===== src/rtl/uart_tx_v2_pkg.sv =====
// Shared UART types, frame-setting decoders and constants.
// Also used by the RX successor.
package uart_pkg;

   localparam int BREAK_MIN_BITS = 12;

   typedef enum logic [2:0] {
      PAR_NONE  = 3'd0,
      PAR_ODD   = 3'd1,
      PAR_EVEN  = 3'd2,
      PAR_MARK  = 3'd3,
      PAR_SPACE = 3'd4
   } parity_e;

   typedef enum logic [1:0] {
      STOP_1   = 2'd0,
      STOP_1P5 = 2'd1,
      STOP_2   = 2'd2
   } stop_e;

   typedef enum logic [2:0] {
      ST_IDLE,
      ST_START,
      ST_DATA,
      ST_PARITY,
      ST_STOP,
      ST_BREAK
   } tx_state_e;

   // Codes 5-7 select 8 bits; the result never exceeds the instance's widest field.
   function automatic int unsigned decode_data_bits(input logic [2:0] code,
                                                    input int unsigned max_bits);
      int unsigned n;
      case (code)
         3'd0:    n = 5;
         3'd1:    n = 6;
         3'd2:    n = 7;
         3'd3:    n = 8;
         3'd4:    n = 9;
         default: n = 8;
      endcase
      if (n > max_bits) n = max_bits;
      return n;
   endfunction

   function automatic parity_e decode_parity(input logic [2:0] code);
      return (code > 3'd4) ? PAR_NONE : parity_e'(code);
   endfunction

   function automatic stop_e decode_stop(input logic [1:0] code);
      return (code == 2'd0) ? STOP_1 : ((code == 2'd1) ? STOP_1P5 : STOP_2);
   endfunction

endpackage


===== src/rtl/uart_tx_v2_if.sv =====
// Ready/valid frame handshake between the TX FIFO (master) and the transmitter (slave).
interface uart_tx_v2_if #(
   parameter int MAX_DATA_BITS = 9
);
   logic                     in_valid;
   logic                     in_ready;
   logic [MAX_DATA_BITS-1:0] in_data;
   logic [2:0]               data_bits;
   logic [2:0]               parity;
   logic [1:0]               stop_bits;

   modport master (
      output in_valid, in_data, data_bits, parity, stop_bits,
      input  in_ready
   );

   modport slave (
      input  in_valid, in_data, data_bits, parity, stop_bits,
      output in_ready
   );
endinterface


===== src/rtl/uart_tx_v2_baud_tick.sv =====
// Baud tick generator: one-clock tick every div+1 clocks, restartable via clear.
module uart_baud_tick #(
   parameter int DIV_W = 16
) (
   input  logic             clk,
   input  logic             rst,
   input  logic             clear,
   input  logic [DIV_W-1:0] div,
   output logic             tick
);

   logic [DIV_W-1:0] r_cnt;

   assign tick = (r_cnt == div);

   always_ff @(posedge clk) begin
      if (rst || clear) begin
         r_cnt <= '0;
      end else if (tick) begin
         r_cnt <= '0;
      end else begin
         r_cnt <= r_cnt + 1'b1;
      end
   end

endmodule


===== src/rtl/uart_tx_v2.sv =====
// UART transmitter with internal baud tick, ready/valid input and break generation.
// Frame settings are captured at acceptance; all outputs are registered.
module uart_tx_v2 #(
   parameter int MAX_DATA_BITS = 9,
   parameter int DIV_W         = 16,
   parameter int OVERSAMPLE    = 16
) (
   input  logic             clk,
   input  logic             rst,
   input  logic [DIV_W-1:0] baud_div,
   uart_tx_v2_if.slave      in_if,
   input  logic             break_req,
   output logic             tx,
   output logic             busy,
   output logic             frame_done
);

   import uart_pkg::*;

   localparam int BRK_TICKS = BREAK_MIN_BITS * OVERSAMPLE;
   localparam int SUB_W     = $clog2(BRK_TICKS);

   localparam logic [SUB_W-1:0] BIT_LAST    = SUB_W'(OVERSAMPLE - 1);
   localparam logic [SUB_W-1:0] STOP1_LAST  = SUB_W'(OVERSAMPLE - 1);
   localparam logic [SUB_W-1:0] STOP15_LAST = SUB_W'(OVERSAMPLE + OVERSAMPLE / 2 - 1);
   localparam logic [SUB_W-1:0] STOP2_LAST  = SUB_W'(2 * OVERSAMPLE - 1);
   localparam logic [SUB_W-1:0] BRK_LAST    = SUB_W'(BRK_TICKS - 1);

   tx_state_e                r_state, w_state_n;
   logic [MAX_DATA_BITS-1:0] r_shreg, w_shreg_n;
   logic [SUB_W-1:0]         r_sub, w_sub_n;
   logic [3:0]               r_bit, w_bit_n;
   logic [3:0]               r_nbits;
   logic                     r_par_en;
   logic                     r_par_bit;
   stop_e                    r_stop;
   logic [DIV_W-1:0]         r_div;
   logic                     r_from_brk;
   logic                     r_tx, r_busy, r_done, r_in_ready;

   logic                     w_tick;
   logic                     w_accept, w_brk_entry, w_clear;
   int unsigned              w_nbits;
   parity_e                  w_par_mode;
   logic [MAX_DATA_BITS-1:0] w_mask, w_data;
   logic                     w_par_bit;
   logic [SUB_W-1:0]         w_stop_last;
   logic                     w_tx_n, w_done_n;

   // break_req has priority over a frame offered in the same cycle
   assign w_accept    = (r_state == ST_IDLE) && in_if.in_valid && r_in_ready && !break_req;
   assign w_brk_entry = (r_state == ST_IDLE) && break_req;
   assign w_clear     = w_accept || w_brk_entry;

   uart_baud_tick #(
      .DIV_W(DIV_W)
   ) u_tick (
      .clk  (clk),
      .rst  (rst),
      .clear(w_clear),
      .div  (r_div),
      .tick (w_tick)
   );

   always_comb begin
      w_nbits    = decode_data_bits(in_if.data_bits, MAX_DATA_BITS);
      w_par_mode = decode_parity(in_if.parity);
      w_mask     = '0;
      for (int unsigned i = 0; i < MAX_DATA_BITS; i++) begin
         w_mask[i] = (i < w_nbits);
      end
      w_data = in_if.in_data & w_mask;
      case (w_par_mode)
         PAR_ODD:  w_par_bit = ~^w_data;
         PAR_EVEN: w_par_bit = ^w_data;
         PAR_MARK: w_par_bit = 1'b1;
         default:  w_par_bit = 1'b0;
      endcase
   end

   always_comb begin
      case (r_stop)
         STOP_1:   w_stop_last = STOP1_LAST;
         STOP_1P5: w_stop_last = STOP15_LAST;
         default:  w_stop_last = STOP2_LAST;
      endcase
   end

   always_comb begin
      w_state_n = r_state;
      w_shreg_n = r_shreg;
      w_sub_n   = r_sub;
      w_bit_n   = r_bit;
      w_done_n  = 1'b0;
      w_tx_n    = 1'b1;

      case (r_state)
         ST_IDLE: begin
            if (w_brk_entry) begin
               w_state_n = ST_BREAK;
               w_sub_n   = '0;
            end else if (w_accept) begin
               w_state_n = ST_START;
               w_sub_n   = '0;
               w_bit_n   = '0;
               w_shreg_n = w_data;
            end
         end
         ST_START: begin
            if (w_tick) begin
               if (r_sub == BIT_LAST) begin
                  w_state_n = ST_DATA;
                  w_sub_n   = '0;
               end else begin
                  w_sub_n = r_sub + 1'b1;
               end
            end
         end
         ST_DATA: begin
            if (w_tick) begin
               if (r_sub == BIT_LAST) begin
                  w_sub_n   = '0;
                  w_shreg_n = r_shreg >> 1;
                  if (r_bit == r_nbits - 4'd1) begin
                     w_state_n = r_par_en ? ST_PARITY : ST_STOP;
                  end else begin
                     w_bit_n = r_bit + 4'd1;
                  end
               end else begin
                  w_sub_n = r_sub + 1'b1;
               end
            end
         end
         ST_PARITY: begin
            if (w_tick) begin
               if (r_sub == BIT_LAST) begin
                  w_state_n = ST_STOP;
                  w_sub_n   = '0;
               end else begin
                  w_sub_n = r_sub + 1'b1;
               end
            end
         end
         ST_STOP: begin
            if (w_tick) begin
               if (r_sub == w_stop_last) begin
                  w_state_n = ST_IDLE;
                  w_sub_n   = '0;
                  w_done_n  = !r_from_brk;
               end else begin
                  w_sub_n = r_sub + 1'b1;
               end
            end
         end
         ST_BREAK: begin
            // sub-counter parks on its last value once the minimum break has elapsed
            if (w_tick) begin
               if (r_sub == BRK_LAST) begin
                  if (!break_req) begin
                     w_state_n = ST_STOP;
                     w_sub_n   = '0;
                  end
               end else begin
                  w_sub_n = r_sub + 1'b1;
               end
            end
         end
         default: begin
            w_state_n = ST_IDLE;
            w_sub_n   = '0;
         end
      endcase

      case (w_state_n)
         ST_START, ST_BREAK: w_tx_n = 1'b0;
         ST_DATA:            w_tx_n = w_shreg_n[0];
         ST_PARITY:          w_tx_n = r_par_bit;
         default:            w_tx_n = 1'b1;
      endcase
   end

   always_ff @(posedge clk) begin
      if (rst) begin
         r_state    <= ST_IDLE;
         r_shreg    <= '0;
         r_sub      <= '0;
         r_bit      <= '0;
         r_nbits    <= 4'd8;
         r_par_en   <= 1'b0;
         r_par_bit  <= 1'b0;
         r_stop     <= STOP_1;
         r_div      <= '0;
         r_from_brk <= 1'b0;
         r_tx       <= 1'b1;
         r_busy     <= 1'b0;
         r_done     <= 1'b0;
         r_in_ready <= 1'b0;
      end else begin
         r_state    <= w_state_n;
         r_shreg    <= w_shreg_n;
         r_sub      <= w_sub_n;
         r_bit      <= w_bit_n;
         r_tx       <= w_tx_n;
         r_busy     <= (w_state_n != ST_IDLE);
         r_done     <= w_done_n;
         r_in_ready <= (w_state_n == ST_IDLE) && !break_req;
         if (w_accept) begin
            r_nbits    <= 4'(w_nbits);
            r_par_en   <= (w_par_mode != PAR_NONE);
            r_par_bit  <= w_par_bit;
            r_stop     <= decode_stop(in_if.stop_bits);
            r_div      <= baud_div;
            r_from_brk <= 1'b0;
         end else if (w_brk_entry) begin
            // the mark after a break is always a single bit time
            r_stop     <= STOP_1;
            r_div      <= baud_div;
            r_from_brk <= 1'b1;
         end
      end
   end

   assign tx             = r_tx;
   assign busy           = r_busy;
   assign frame_done     = r_done;
   assign in_if.in_ready = r_in_ready;

endmodule


===== src/flat_wrapper.sv =====
// flat-port wrapper written by rule: the top's interface ports become plain ports
module uart_tx_v2_flat import uart_pkg::*;
#(
   parameter int MAX_DATA_BITS = 9,
   parameter int DIV_W         = 16,
   parameter int OVERSAMPLE    = 16
)
  (clk, rst, baud_div, break_req, tx, busy, frame_done, in_if_in_valid, in_if_in_data, in_if_data_bits, in_if_parity, in_if_stop_bits, in_if_in_ready);
  uart_tx_v2_if #(.MAX_DATA_BITS(MAX_DATA_BITS)) in_if_i ();
  input  logic clk;
  input  logic rst;
  input  logic [DIV_W-1:0] baud_div;
  input  logic break_req;
  output logic tx;
  output logic busy;
  output logic frame_done;
  input wire logic [$bits(in_if_i.in_valid)-1:0] in_if_in_valid;
  input wire logic [$bits(in_if_i.in_data)-1:0] in_if_in_data;
  input wire logic [$bits(in_if_i.data_bits)-1:0] in_if_data_bits;
  input wire logic [$bits(in_if_i.parity)-1:0] in_if_parity;
  input wire logic [$bits(in_if_i.stop_bits)-1:0] in_if_stop_bits;
  output wire logic [$bits(in_if_i.in_ready)-1:0] in_if_in_ready;
  assign in_if_i.in_valid = in_if_in_valid;
  assign in_if_i.in_data = in_if_in_data;
  assign in_if_i.data_bits = in_if_data_bits;
  assign in_if_i.parity = in_if_parity;
  assign in_if_i.stop_bits = in_if_stop_bits;
  assign in_if_in_ready = in_if_i.in_ready;
  uart_tx_v2 #(.MAX_DATA_BITS(MAX_DATA_BITS), .DIV_W(DIV_W), .OVERSAMPLE(OVERSAMPLE)) u_core (.clk(clk), .rst(rst), .baud_div(baud_div), .in_if(in_if_i), .break_req(break_req), .tx(tx), .busy(busy), .frame_done(frame_done));
endmodule

===== config.mk =====
export PLATFORM = ihp-sg13g2
export DESIGN_NAME = uart_tx_v2_flat
export DESIGN_NICKNAME = d
export VERILOG_FILES = /design/src/rtl/uart_tx_v2_pkg.sv /design/src/rtl/uart_tx_v2_if.sv /design/src/rtl/uart_tx_v2_baud_tick.sv /design/src/rtl/uart_tx_v2.sv /design/src/flat_wrapper.sv
export SDC_FILE = /design/constraint.sdc
export NUM_CORES = 1
export LEC_CHECK = 0
export BUFFER_PORTS_ARGS = -buffer_cell sg13g2_buf_2
export CAP_MARGIN = 20
export CORE_ASPECT_RATIO = 1.25
export CORE_UTILIZATION = 30
export CTS_CLUSTER_DIAMETER = 40
export CTS_CLUSTER_SIZE = 6
export DETAILED_ROUTE_END_ITERATION = 10
export PLACE_DENSITY = 0.42
export RECOVER_POWER = 100
export SYNTH_ARGS = -nofsm -noshare
export SYNTH_HDL_FRONTEND = slang
export SYNTH_SLANG_ARGS = --single-unit

===== constraint.sdc =====
create_clock -name clk -period 4.6 [get_ports clk]
set_clock_uncertainty 0.1 [all_clocks]
set_input_delay 0.69 -clock clk [delete_from_list [all_inputs] [get_ports clk]]
set_output_delay 0.69 -clock clk [all_outputs]
set_load 0.005 [all_outputs]

==> results of run 1 <==
## synthesized netlist by cell type
library cell,number
sg13g2_and4_1,8
sg13g2_nor3_2,3
sg13g2_a22oi_1,11
sg13g2_inv_1,18
sg13g2_buf_8,3
sg13g2_nand4_1,9
sg13g2_or2_1,2
sg13g2_buf_2,6
sg13g2_buf_4,5
sg13g2_nand2b_1,3
sg13g2_nor3_1,15
sg13g2_xor2_1,29
sg13g2_a221oi_1,7
sg13g2_nand3b_1,3
sg13g2_mux2_1,5
sg13g2_and2_1,3
sg13g2_dfrbpq_1,69
sg13g2_nor2_2,2
sg13g2_a21o_1,5
sg13g2_nor2b_1,11
sg13g2_o21ai_1,12
sg13g2_and3_1,3
sg13g2_or3_1,3
sg13g2_xnor2_1,16
sg13g2_a21oi_1,51
sg13g2_nand3_1,10
sg13g2_or4_1,4
sg13g2_nor2_1,42
sg13g2_nor4_2,4
sg13g2_nor4_1,4
sg13g2_buf_1,17
sg13g2_tiehi,1
sg13g2_nand2_1,59
## layout make-up
class                           count  area [um^2]
Sequential cell                    69         3380
Clock buffer                       17          749
Timing Repair Buffer               63          521
Fill cell                        1532        14700
Clock inverter                     11         59.9
Inverter                           18         98.0
Multi-Input combinational cell    324         3290
Tie cell                           69          501
## per-layer routing
metal	global-route usage, %	routed length [um]	vias to the layer above
Metal1	-	-	1756
Metal2	14.7	7760	1379
Metal3	8.37	5750	29
Metal4	0	126	0
Metal5	0	0	-
## worst max-delay path by stage
stage	startpoint	endpoint	slack, ps
final	u_core.u_tick.r_cnt[1]	u_core.r_sub[1]	2650
after global placement	break_req	u_core.in_if.in_ready	2650
after detailed placement	break_req	u_core.in_if.in_ready	2580
after CTS	u_core.u_tick.r_cnt[1]	u_core.r_sub[1]	2700
after global routing	u_core.u_tick.r_cnt[1]	u_core.tx	2420
after floorplan	in_if_data_bits[1]	u_core.r_par_bit	2780
## worst reg2reg max path, delay by kind of cell (launching register included)
family / cells / stage delay, ps
flip-flops: 1 / 230
XOR/XNOR: 1 / 130
AND/OR/NAND/NOR: 3 / 740
AO/OA/AOI/OAI: 3 / 340
buffers and inverters: 2 / 290
## placed cells by master, fill, tap and decap left out
cell and instances:
sg13g2_nand2b_1 3, sg13g2_nor2b_1 11, sg13g2_and2_1 3, sg13g2_nor3_1 17, sg13g2_inv_1 29, sg13g2_nand3_1 10, sg13g2_tiehi 69, sg13g2_xor2_1 29
sg13g2_nor2_2 2, sg13g2_or3_1 3, sg13g2_nand3b_1 3, sg13g2_mux2_1 5, sg13g2_or2_1 2, sg13g2_nor4_2 3, sg13g2_o21ai_1 12, sg13g2_nand4_1 9
sg13g2_buf_2 35, sg13g2_nor3_2 1, sg13g2_buf_1 28, sg13g2_a21oi_1 51, sg13g2_and3_1 3, sg13g2_nor4_1 5, sg13g2_a22oi_1 11, sg13g2_nand2_1 59
sg13g2_nor2_1 42, sg13g2_a221oi_1 7, sg13g2_dfrbpq_1 69, sg13g2_and4_1 8, sg13g2_or4_1 4, sg13g2_a21o_1 5, sg13g2_xnor2_1 16, sg13g2_buf_16 16
sg13g2_buf_8 1
## where the power goes
part	internal, uW	total, uW	switching [uW]
clock	527	747	219
combinational	65.7	167	101
sequential	849	865	16.2
total	1440	1780	336
## flip-flops by register name (all words and copies together), names as in the netlist, 2 cells and up
register             flops
u_core.r_div            16
u_core.u_tick.r_cnt     16
u_core.r_shreg           9
u_core.r_sub             8
u_core.r_bit             4
u_core.r_nbits           4
u_core.r_state           3
u_core.r_stop            2
## cell families after synthesis
family          after synthesis  share of synthesized area, %
xor+xnor                     45                          9.17
other cells                   1                         0.102
flops                        69                          47.4
buf+inv                      49                          5.88
simple gates                188                          24.1
mux                           5                          1.27
compound gates               86                          12.0
## stage by stage
step                      instance area [um^2]  total power, uW  worst slack [ps]  utilization [%]  hold slack [ps]
after floorplan                           7620             1000              2780                -              165
after global placement                    7830             1040              2650             33.5              178
after detailed placement                  7830             1040              2580             33.5              187
after CTS                                 8640             1800              2700             37.0              195
after global routing                      8600             1850              2420             36.8              213
final                                     8600             1780              2650             36.8              190
==> flow_summary.html, run 1 <==
<table>
<tr><th>Metric</th><th>Value</th></tr>
<tr><th colspan="2">Clock tree</th></tr>
<tr><td>Clock insertion delay at the later pin of the skew report</td><td>290 ps</td></tr>
<tr><td># H-tree levels</td><td>4</td></tr>
<tr><td>Number of buffers on the longest clock path</td><td>2</td></tr>
<tr><td>Quantity of hold-fixing buffers added after cts</td><td>0</td></tr>
<tr><td>TritonCTS clock tree</td><td>done</td></tr>
<tr><td>Post CTS Setup Buffer Count</td><td>0</td></tr>
<tr><td>Number of clock sinks seen by CTS</td><td>69</td></tr>
<tr><td>Clock Root Buffer</td><td>sg13g2_buf_8</td></tr>
<tr><td>Post-cts gate resize count</td><td>0</td></tr>
<tr><td>TritonCTS buffer count</td><td>17</td></tr>
<tr><td>Clock-pin transition on the worst setup and hold timing paths</td><td>30 ps</td></tr>
<tr><th colspan="2">STA</th></tr>
<tr><td>Total negative slack for setup checks</td><td>0 ps</td></tr>
<tr><td>Pins over their fanout limit</td><td>1</td></tr>
<tr><td>Worst Max-Slew Pin Slew</td><td>454 ps</td></tr>
<tr><td>Maximum achievable frequency</td><td>513 MHz</td></tr>
<tr><td>Hold violation total from the final report</td><td>0</td></tr>
<tr><td>Count of final max-slew check failures</td><td>0</td></tr>
<tr><td>Final critical-path required period</td><td>1950 ps</td></tr>
<tr><td>Setup-violating endpoint count in the final report</td><td>0</td></tr>
<tr><td>Max-slew headroom at the worst pin</td><td>81.9%</td></tr>
<tr><td>Tcrit/Tclk final</td><td>42.3%</td></tr>
<tr><td>Unrepaired setup endpoints after global routing</td><td>false</td></tr>
<tr><th colspan="2">Drt</th></tr>
<tr><td>Routed WL</td><td>13600 um</td></tr>
<tr><td>WL per Instance</td><td>23.9 um</td></tr>
<tr><td>Total number of vias</td><td>3164</td></tr>
<tr><td>Initial DRT Pass Iterations</td><td>4</td></tr>
<tr><td>Remaining antenna violation count</td><td>0</td></tr>
<tr><td>Number of DRC violations after detailed-routing iteration 0</td><td>132</td></tr>
<tr><td>Via density</td><td>5.54</td></tr>
<tr><td>DRC violation count after routing</td><td>0</td></tr>
<tr><th colspan="2">Critical path</th></tr>
<tr><td>Critical setup path kind</td><td>register to register</td></tr>
<tr><td>Cell count along the critical path</td><td>9</td></tr>
<tr><td>Required time at the endpoint of the critical path</td><td>4660 ps</td></tr>
<tr><td>Cells along the critical path</td><td>xor2_1 -&gt; nor4_1 -&gt; and4_1 -&gt; a21oi_1 -&gt; a21o_1 -&gt; buf_1 -&gt; buf_1 -&gt; or4_1 -&gt; a21oi_1</td></tr>
<tr><td>RR Endpoint</td><td>u_core.r_sub[1]</td></tr>
<tr><td>Worst r2r src</td><td>u_core.u_tick.r_cnt[1]</td></tr>
<tr><td>Critical path's slowest cell</td><td>sg13g2_and4_1</td></tr>
<tr><td>CP peak stage delay</td><td>300 ps</td></tr>
<tr><td>Maximum fanout encountered on the critical timing path</td><td>8</td></tr>
<tr><td>CP delay by family, top</td><td>simple AND/OR/NAND/NOR gates</td></tr>
<tr><td>Arr. time, crit path</td><td>2010 ps</td></tr>
<tr><td>Length in cells of the worst reg-to-reg path</td><td>9</td></tr>
<tr><td>CP bufs+invs</td><td>2</td></tr>
<tr><td>Startpoint kind of the worst setup timing path</td><td>register</td></tr>
<tr><td>Register-to-register setup slack</td><td>2650 ps</td></tr>
<tr><td>Critical path endpoint category</td><td>register</td></tr>
<tr><th colspan="2">GRT</th></tr>
<tr><td>Total grt overflow</td><td>0</td></tr>
<tr><td>First-pass GRT wire length</td><td>22000 um</td></tr>
<tr><td>Number of global-route vias before repair</td><td>3360</td></tr>
<tr><td>Largest net degree at the start of global routing</td><td>17</td></tr>
<tr><td>Global-route total usage across every layer</td><td>5.55%</td></tr>
<tr><td>Antenna violations before repair</td><td>0</td></tr>
<tr><th colspan="2">Min path</th></tr>
<tr><td>Beginning of the worst hold path</td><td>u_core.r_from_brk</td></tr>
<tr><td>Worst hold endpoint</td><td>u_core.r_from_brk</td></tr>
<tr><td>Worst min-delay path category</td><td>register to register</td></tr>
<tr><td>Hold Path Stages</td><td>2</td></tr>
<tr><th colspan="2">Die</th></tr>
<tr><td>Number of placement rows</td><td>45</td></tr>
<tr><td>Total number of tap cells</td><td>0</td></tr>
<tr><td>Core area</td><td>23400 um^2</td></tr>
<tr><td>Horizontal die dimension</td><td>173 um</td></tr>
<tr><td>Initial cell density of the core</td><td>30.5%</td></tr>
<tr><td>Die extent in y</td><td>207 um</td></tr>
<tr><td>Number of primary I/O pins</td><td>41</td></tr>
<tr><td>Full die area</td><td>35800 um^2</td></tr>
<tr><th colspan="2">Synth</th></tr>
<tr><td>Sequential fraction of the synthesis area</td><td>47.4%</td></tr>
<tr><td>Synth top area share</td><td>47.4%</td></tr>
<tr><td>Number of distinct library cells after synthesis</td><td>33</td></tr>
<tr><td>Average size of a mapped cell</td><td>16.1 um^2</td></tr>
<tr><td>Number of warnings issued by yosys</td><td>1</td></tr>
<tr><td>Cells after synthesis</td><td>443</td></tr>
<tr><td>Top area cells in the synthesized netlist</td><td>sg13g2_dfrbpq_1, sg13g2_a21oi_1, sg13g2_nand2_1</td></tr>
<tr><td>Yosys top cell by area</td><td>sg13g2_dfrbpq_1</td></tr>
<tr><td>Flip-flop and latch count after synthesis</td><td>69</td></tr>
<tr><td>Area of the mapped netlist</td><td>7130 um^2</td></tr>
<tr><th colspan="2">Cells and area</th></tr>
<tr><td>Ratio of cells with drive above 1 in the final layout</td><td>10.2%</td></tr>
<tr><td>Post-layout instance count excluding filler cells</td><td>571</td></tr>
<tr><td>Count of nets after finishing</td><td>599</td></tr>
<tr><td>Number of antenna repair diodes</td><td>0</td></tr>
<tr><td>Area added between synthesis and finish</td><td>20.7%</td></tr>
<tr><th colspan="2">Placed design</th></tr>
<tr><td>DP Cell Count</td><td>543</td></tr>
<tr><td>Routability cong.</td><td>0.506</td></tr>
<tr><td>Number of buffers added on ports</td><td>40</td></tr>
<tr><td>Final HPWL DP</td><td>10700 um</td></tr>
<tr><th colspan="2">Power</th></tr>
<tr><td>Worst vdd ir</td><td>2.18 mV</td></tr>
<tr><td>Static leakage</td><td>0.956 uW</td></tr>
<tr><td>Total power density per cell area</td><td>207 nW/um^2</td></tr>
<tr><th colspan="2">Status</th></tr>
<tr><td>Result of the run</td><td>complete, but fails checks</td></tr>
<tr><td>Failing checks</td><td>fanout limit</td></tr>
<tr><th colspan="2">Flow run</th></tr>
<tr><td>Max-cap viol count</td><td>0</td></tr>
</table>
(Power assumes the default switching activity.)
==> run 2: changes to the inputs <==
==> constraint.sdc (replaced) <==
create_clock -name clk -period 1.8 [get_ports clk]
set_clock_uncertainty 0.1 [all_clocks]
set_input_delay 0.27 -clock clk [delete_from_list [all_inputs] [get_ports clk]]
set_output_delay 0.27 -clock clk [all_outputs]
set_load 0.005 [all_outputs]
==> run 2 against run 1 <==
  * The run still ends with fanout limit unresolved
  * Clock-buffer cell count is the same
  * Global-route usage down 0.16 points
  * First-iteration DRC count down 33%
  * Largest cell class unchanged
==> flow_summary.html, run 2 (synthesized netlist as in run 1, its figures left out) <==
<table>
<tr><th>Metric</th><th>Value</th></tr>
<tr><th colspan="2">Status</th></tr>
<tr><td>Result of the run</td><td>complete, but fails checks</td></tr>
<tr><td>Failing checks</td><td>fanout limit</td></tr>
<tr><th colspan="2">Power</th></tr>
<tr><td>Worst vdd ir</td><td>10.7 mV (+390%)</td></tr>
<tr><td>Static leakage</td><td>0.943 uW (-1.3%)</td></tr>
<tr><td>Total power density per cell area</td><td>522 nW/um^2 (+150%)</td></tr>
<tr><td>Total power of the final layout</td><td>4550 uW (+160%)</td></tr>
<tr><th colspan="2">Min path</th></tr>
<tr><td>Beginning of the worst hold path</td><td>baud_div[11]</td></tr>
<tr><td>Hold Path Stages</td><td>3 (+1)</td></tr>
<tr><td>Worst hold endpoint</td><td>u_core.r_div[11]</td></tr>
<tr><td>Worst min-delay path category</td><td>primary input to register</td></tr>
<tr><th colspan="2">Clock tree</th></tr>
<tr><td>TritonCTS clock tree</td><td>done</td></tr>
<tr><td>Number of clock sinks seen by CTS</td><td>69 (unchanged)</td></tr>
<tr><td>Clock-pin transition on the worst setup and hold timing paths</td><td>30 ps (about the same)</td></tr>
<tr><td>Clock Root Buffer</td><td>sg13g2_buf_8</td></tr>
<tr><td># H-tree levels</td><td>4 (unchanged)</td></tr>
<tr><td>TritonCTS buffer count</td><td>17 (unchanged)</td></tr>
<tr><td>Quantity of hold-fixing buffers added after cts</td><td>0 (unchanged)</td></tr>
<tr><td>Number of buffers on the longest clock path</td><td>2 (unchanged)</td></tr>
<tr><td>Clock insertion delay at the later pin of the skew report</td><td>290 ps (about the same)</td></tr>
<tr><th colspan="2">Placed design</th></tr>
<tr><td>Number of buffers added on ports</td><td>40 (unchanged)</td></tr>
<tr><td>Final HPWL DP</td><td>10600 um (-1.1%)</td></tr>
<tr><td>Area after detailed placement</td><td>7900 um^2 (+0.86%)</td></tr>
<tr><td>DP Cell Count</td><td>552 (+1.7%)</td></tr>
<tr><td>Routability cong.</td><td>0.509 (+0.45%)</td></tr>
<tr><th colspan="2">Cells and area</th></tr>
<tr><td>Non-Filler Cell Area, Final</td><td>8720 um^2 (+1.4%)</td></tr>
<tr><td>Commonest cells after routing, fill and taps aside</td><td>sg13g2_dfrbpq_1, sg13g2_tiehi, sg13g2_nand2_1</td></tr>
<tr><td>Leading registers by flop count</td><td>u_core.r_div x16, u_core.u_tick.r_cnt x16, u_core.r_shreg x9</td></tr>
<tr><td>Post-layout instance count excluding filler cells</td><td>582 (+1.9%)</td></tr>
<tr><td>Area added between synthesis and finish</td><td>22.4%</td></tr>
<tr><td>Count of nets after finishing</td><td>610 (+1.8%)</td></tr>
<tr><td>Number of antenna repair diodes</td><td>0 (unchanged)</td></tr>
<tr><td>Ratio of cells with drive above 1 in the final layout</td><td>11.5% (+1.4 points)</td></tr>
<tr><td>Fill cell total of the finished layout</td><td>1545 (+0.85%)</td></tr>
<tr><td>Final core utilization</td><td>37.4% (+0.51 points)</td></tr>
<tr><th colspan="2">STA</th></tr>
<tr><td>Maximum achievable frequency</td><td>592 MHz (+15%)</td></tr>
<tr><td>Count of final max-slew check failures</td><td>0 (unchanged)</td></tr>
<tr><td>Worst hold margin</td><td>47.2 ps (-142 ps)</td></tr>
<tr><td>Tcrit/Tclk final</td><td>93.8% (+51 points)</td></tr>
<tr><td>Final critical-path required period</td><td>1690 ps (-259 ps)</td></tr>
<tr><td>Hold violation total from the final report</td><td>0 (unchanged)</td></tr>
<tr><td>Max-slew headroom at the worst pin</td><td>87.4% (+5.5 points)</td></tr>
<tr><td>Worst Max-Slew Pin Slew</td><td>316 ps (-138 ps)</td></tr>
<tr><td>Pins over their fanout limit</td><td>1 (unchanged)</td></tr>
<tr><td>Setup-violating endpoint count in the final report</td><td>0 (unchanged)</td></tr>
<tr><th colspan="2">Critical path</th></tr>
<tr><td>Length in cells of the worst reg-to-reg path</td><td>7 (-2)</td></tr>
<tr><td>Startpoint kind of the worst setup timing path</td><td>register</td></tr>
<tr><td>Critical setup path kind</td><td>register to register</td></tr>
<tr><td>Critical path endpoint category</td><td>register</td></tr>
<tr><td>Required time at the endpoint of the critical path</td><td>1870 ps (-2790 ps)</td></tr>
<tr><td>Register-to-register setup slack</td><td>110 ps (-2540 ps)</td></tr>
<tr><td>Arr. time, crit path</td><td>1760 ps (-250 ps)</td></tr>
<tr><td>RR Endpoint</td><td>u_core.u_tick.r_cnt[14]</td></tr>
<tr><td>Maximum fanout encountered on the critical timing path</td><td>6 (-2)</td></tr>
<tr><td>Worst r2r src</td><td>u_core.u_tick.r_cnt[0]</td></tr>
<tr><th colspan="2">Die</th></tr>
<tr><td>Full die area</td><td>35800 um^2 (unchanged)</td></tr>
<tr><td>Initial cell density of the core</td><td>30.5% (unchanged)</td></tr>
<tr><td>Number of primary I/O pins</td><td>41 (unchanged)</td></tr>
<tr><td>Number of placement rows</td><td>45 (unchanged)</td></tr>
<tr><td>Die extent in y</td><td>207 um (unchanged)</td></tr>
<tr><td>Horizontal die dimension</td><td>173 um (unchanged)</td></tr>
<tr><td>Total number of tap cells</td><td>0 (unchanged)</td></tr>
<tr><td>Core area</td><td>23400 um^2 (unchanged)</td></tr>
<tr><th colspan="2">Drt</th></tr>
<tr><td>WL per Instance</td><td>23.0 um (-3.7%)</td></tr>
<tr><td>Initial DRT Pass Iterations</td><td>4 (unchanged)</td></tr>
<tr><td>Remaining antenna violation count</td><td>0 (unchanged)</td></tr>
<tr><td>Via density</td><td>5.50 (-0.80%)</td></tr>
<tr><td>DRC violation count after routing</td><td>0 (unchanged)</td></tr>
<tr><td>Number of DRC violations after detailed-routing iteration 0</td><td>88 (-33%)</td></tr>
<tr><td>Total number of vias</td><td>3199 (+1.1%)</td></tr>
<tr><td>Routed WL</td><td>13400 um (-1.8%)</td></tr>
<tr><th colspan="2">GRT</th></tr>
<tr><td>Global-route total usage across every layer</td><td>5.39% (-0.16 points)</td></tr>
<tr><td>Number of global-route vias before repair</td><td>3294 (-2.0%)</td></tr>
<tr><td>Total grt overflow</td><td>0 (unchanged)</td></tr>
<tr><td>Largest net degree at the start of global routing</td><td>17 (unchanged)</td></tr>
<tr><td>First-pass GRT wire length</td><td>21600 um (-1.9%)</td></tr>
<tr><td>Antenna violations before repair</td><td>0 (unchanged)</td></tr>
<tr><th colspan="2">Flow run</th></tr>
<tr><td>Max-cap viol count</td><td>0 (unchanged)</td></tr>
</table>
[run 2: cell types whose count changed in the layout (fill, tap and decap cells not counted), sizes merged]
cell	previous run	this run
buf	80	91
[run 2: metrics by stage]
stage	TNS (ps)	worst slack, ps
floorplan	0	255
detailed placement	0	64.2
global route	-4.76	-4.76
finish	0	112
global placement	0	66.3
CTS	0	47.8
[run 2: layout make-up]
cell class	instances	area [um^2]	share of cell area, %
Clock buffer	17	749	8.59
Tie cell	69	501	5.74
Clock inverter	11	59.9	0.686
Timing Repair Buffer	74	604	6.93
Inverter	18	98.0	1.12
Multi-Input combinational cell	324	3330	38.2
Sequential cell	69	3380	38.7
[run 2: worst max path at each step]
stage                           start                       to  cells after the start
2_1_floorplan  u_core.u_tick.r_cnt[0]  u_core.u_tick.r_cnt[14]                     10
3_3_place_gp   u_core.u_tick.r_cnt[0]  u_core.u_tick.r_cnt[14]                      7
3_5_place_dp   u_core.u_tick.r_cnt[4]    u_core.in_if.in_ready                      7
4_1_cts        u_core.u_tick.r_cnt[4]    u_core.in_if.in_ready                      7
5_1_grt        u_core.u_tick.r_cnt[4]          u_core.r_bit[1]                      9
6_report       u_core.u_tick.r_cnt[0]  u_core.u_tick.r_cnt[14]                      7
[run 2: where the power goes]
group	switching [uW]	internal (uW)
registers	44.1	2170
logic	256	180
clock network	556	1350
total	857	3700
[run 2: critical path: stages (launching register included)]
cell and delay (ps):
sg13g2_dfrbpq_1 260, sg13g2_and4_2 270, sg13g2_nand4_1 190, sg13g2_nor2_2 140
sg13g2_and4_2 260, sg13g2_nand4_1 160, sg13g2_xor2_1 140, sg13g2_nor2_2 50
[run 2: metal layers]
layer   wire, um  vias to the layer above  global-route usage (%)
Metal1         -                     1776                       -
Metal2      7830                     1391                    14.6
Metal3      5410                       32                    7.85
Metal4       133                        0                       0
Metal5         0                        -                       0
[run 2: what timing repair did]
item / CTS / global route
gates resized for setup: 0 / 4
hold endpoints to repair: 0 / 0
endpoints found under the setup margin: 0 / 11
setup buffers: 0 / 2
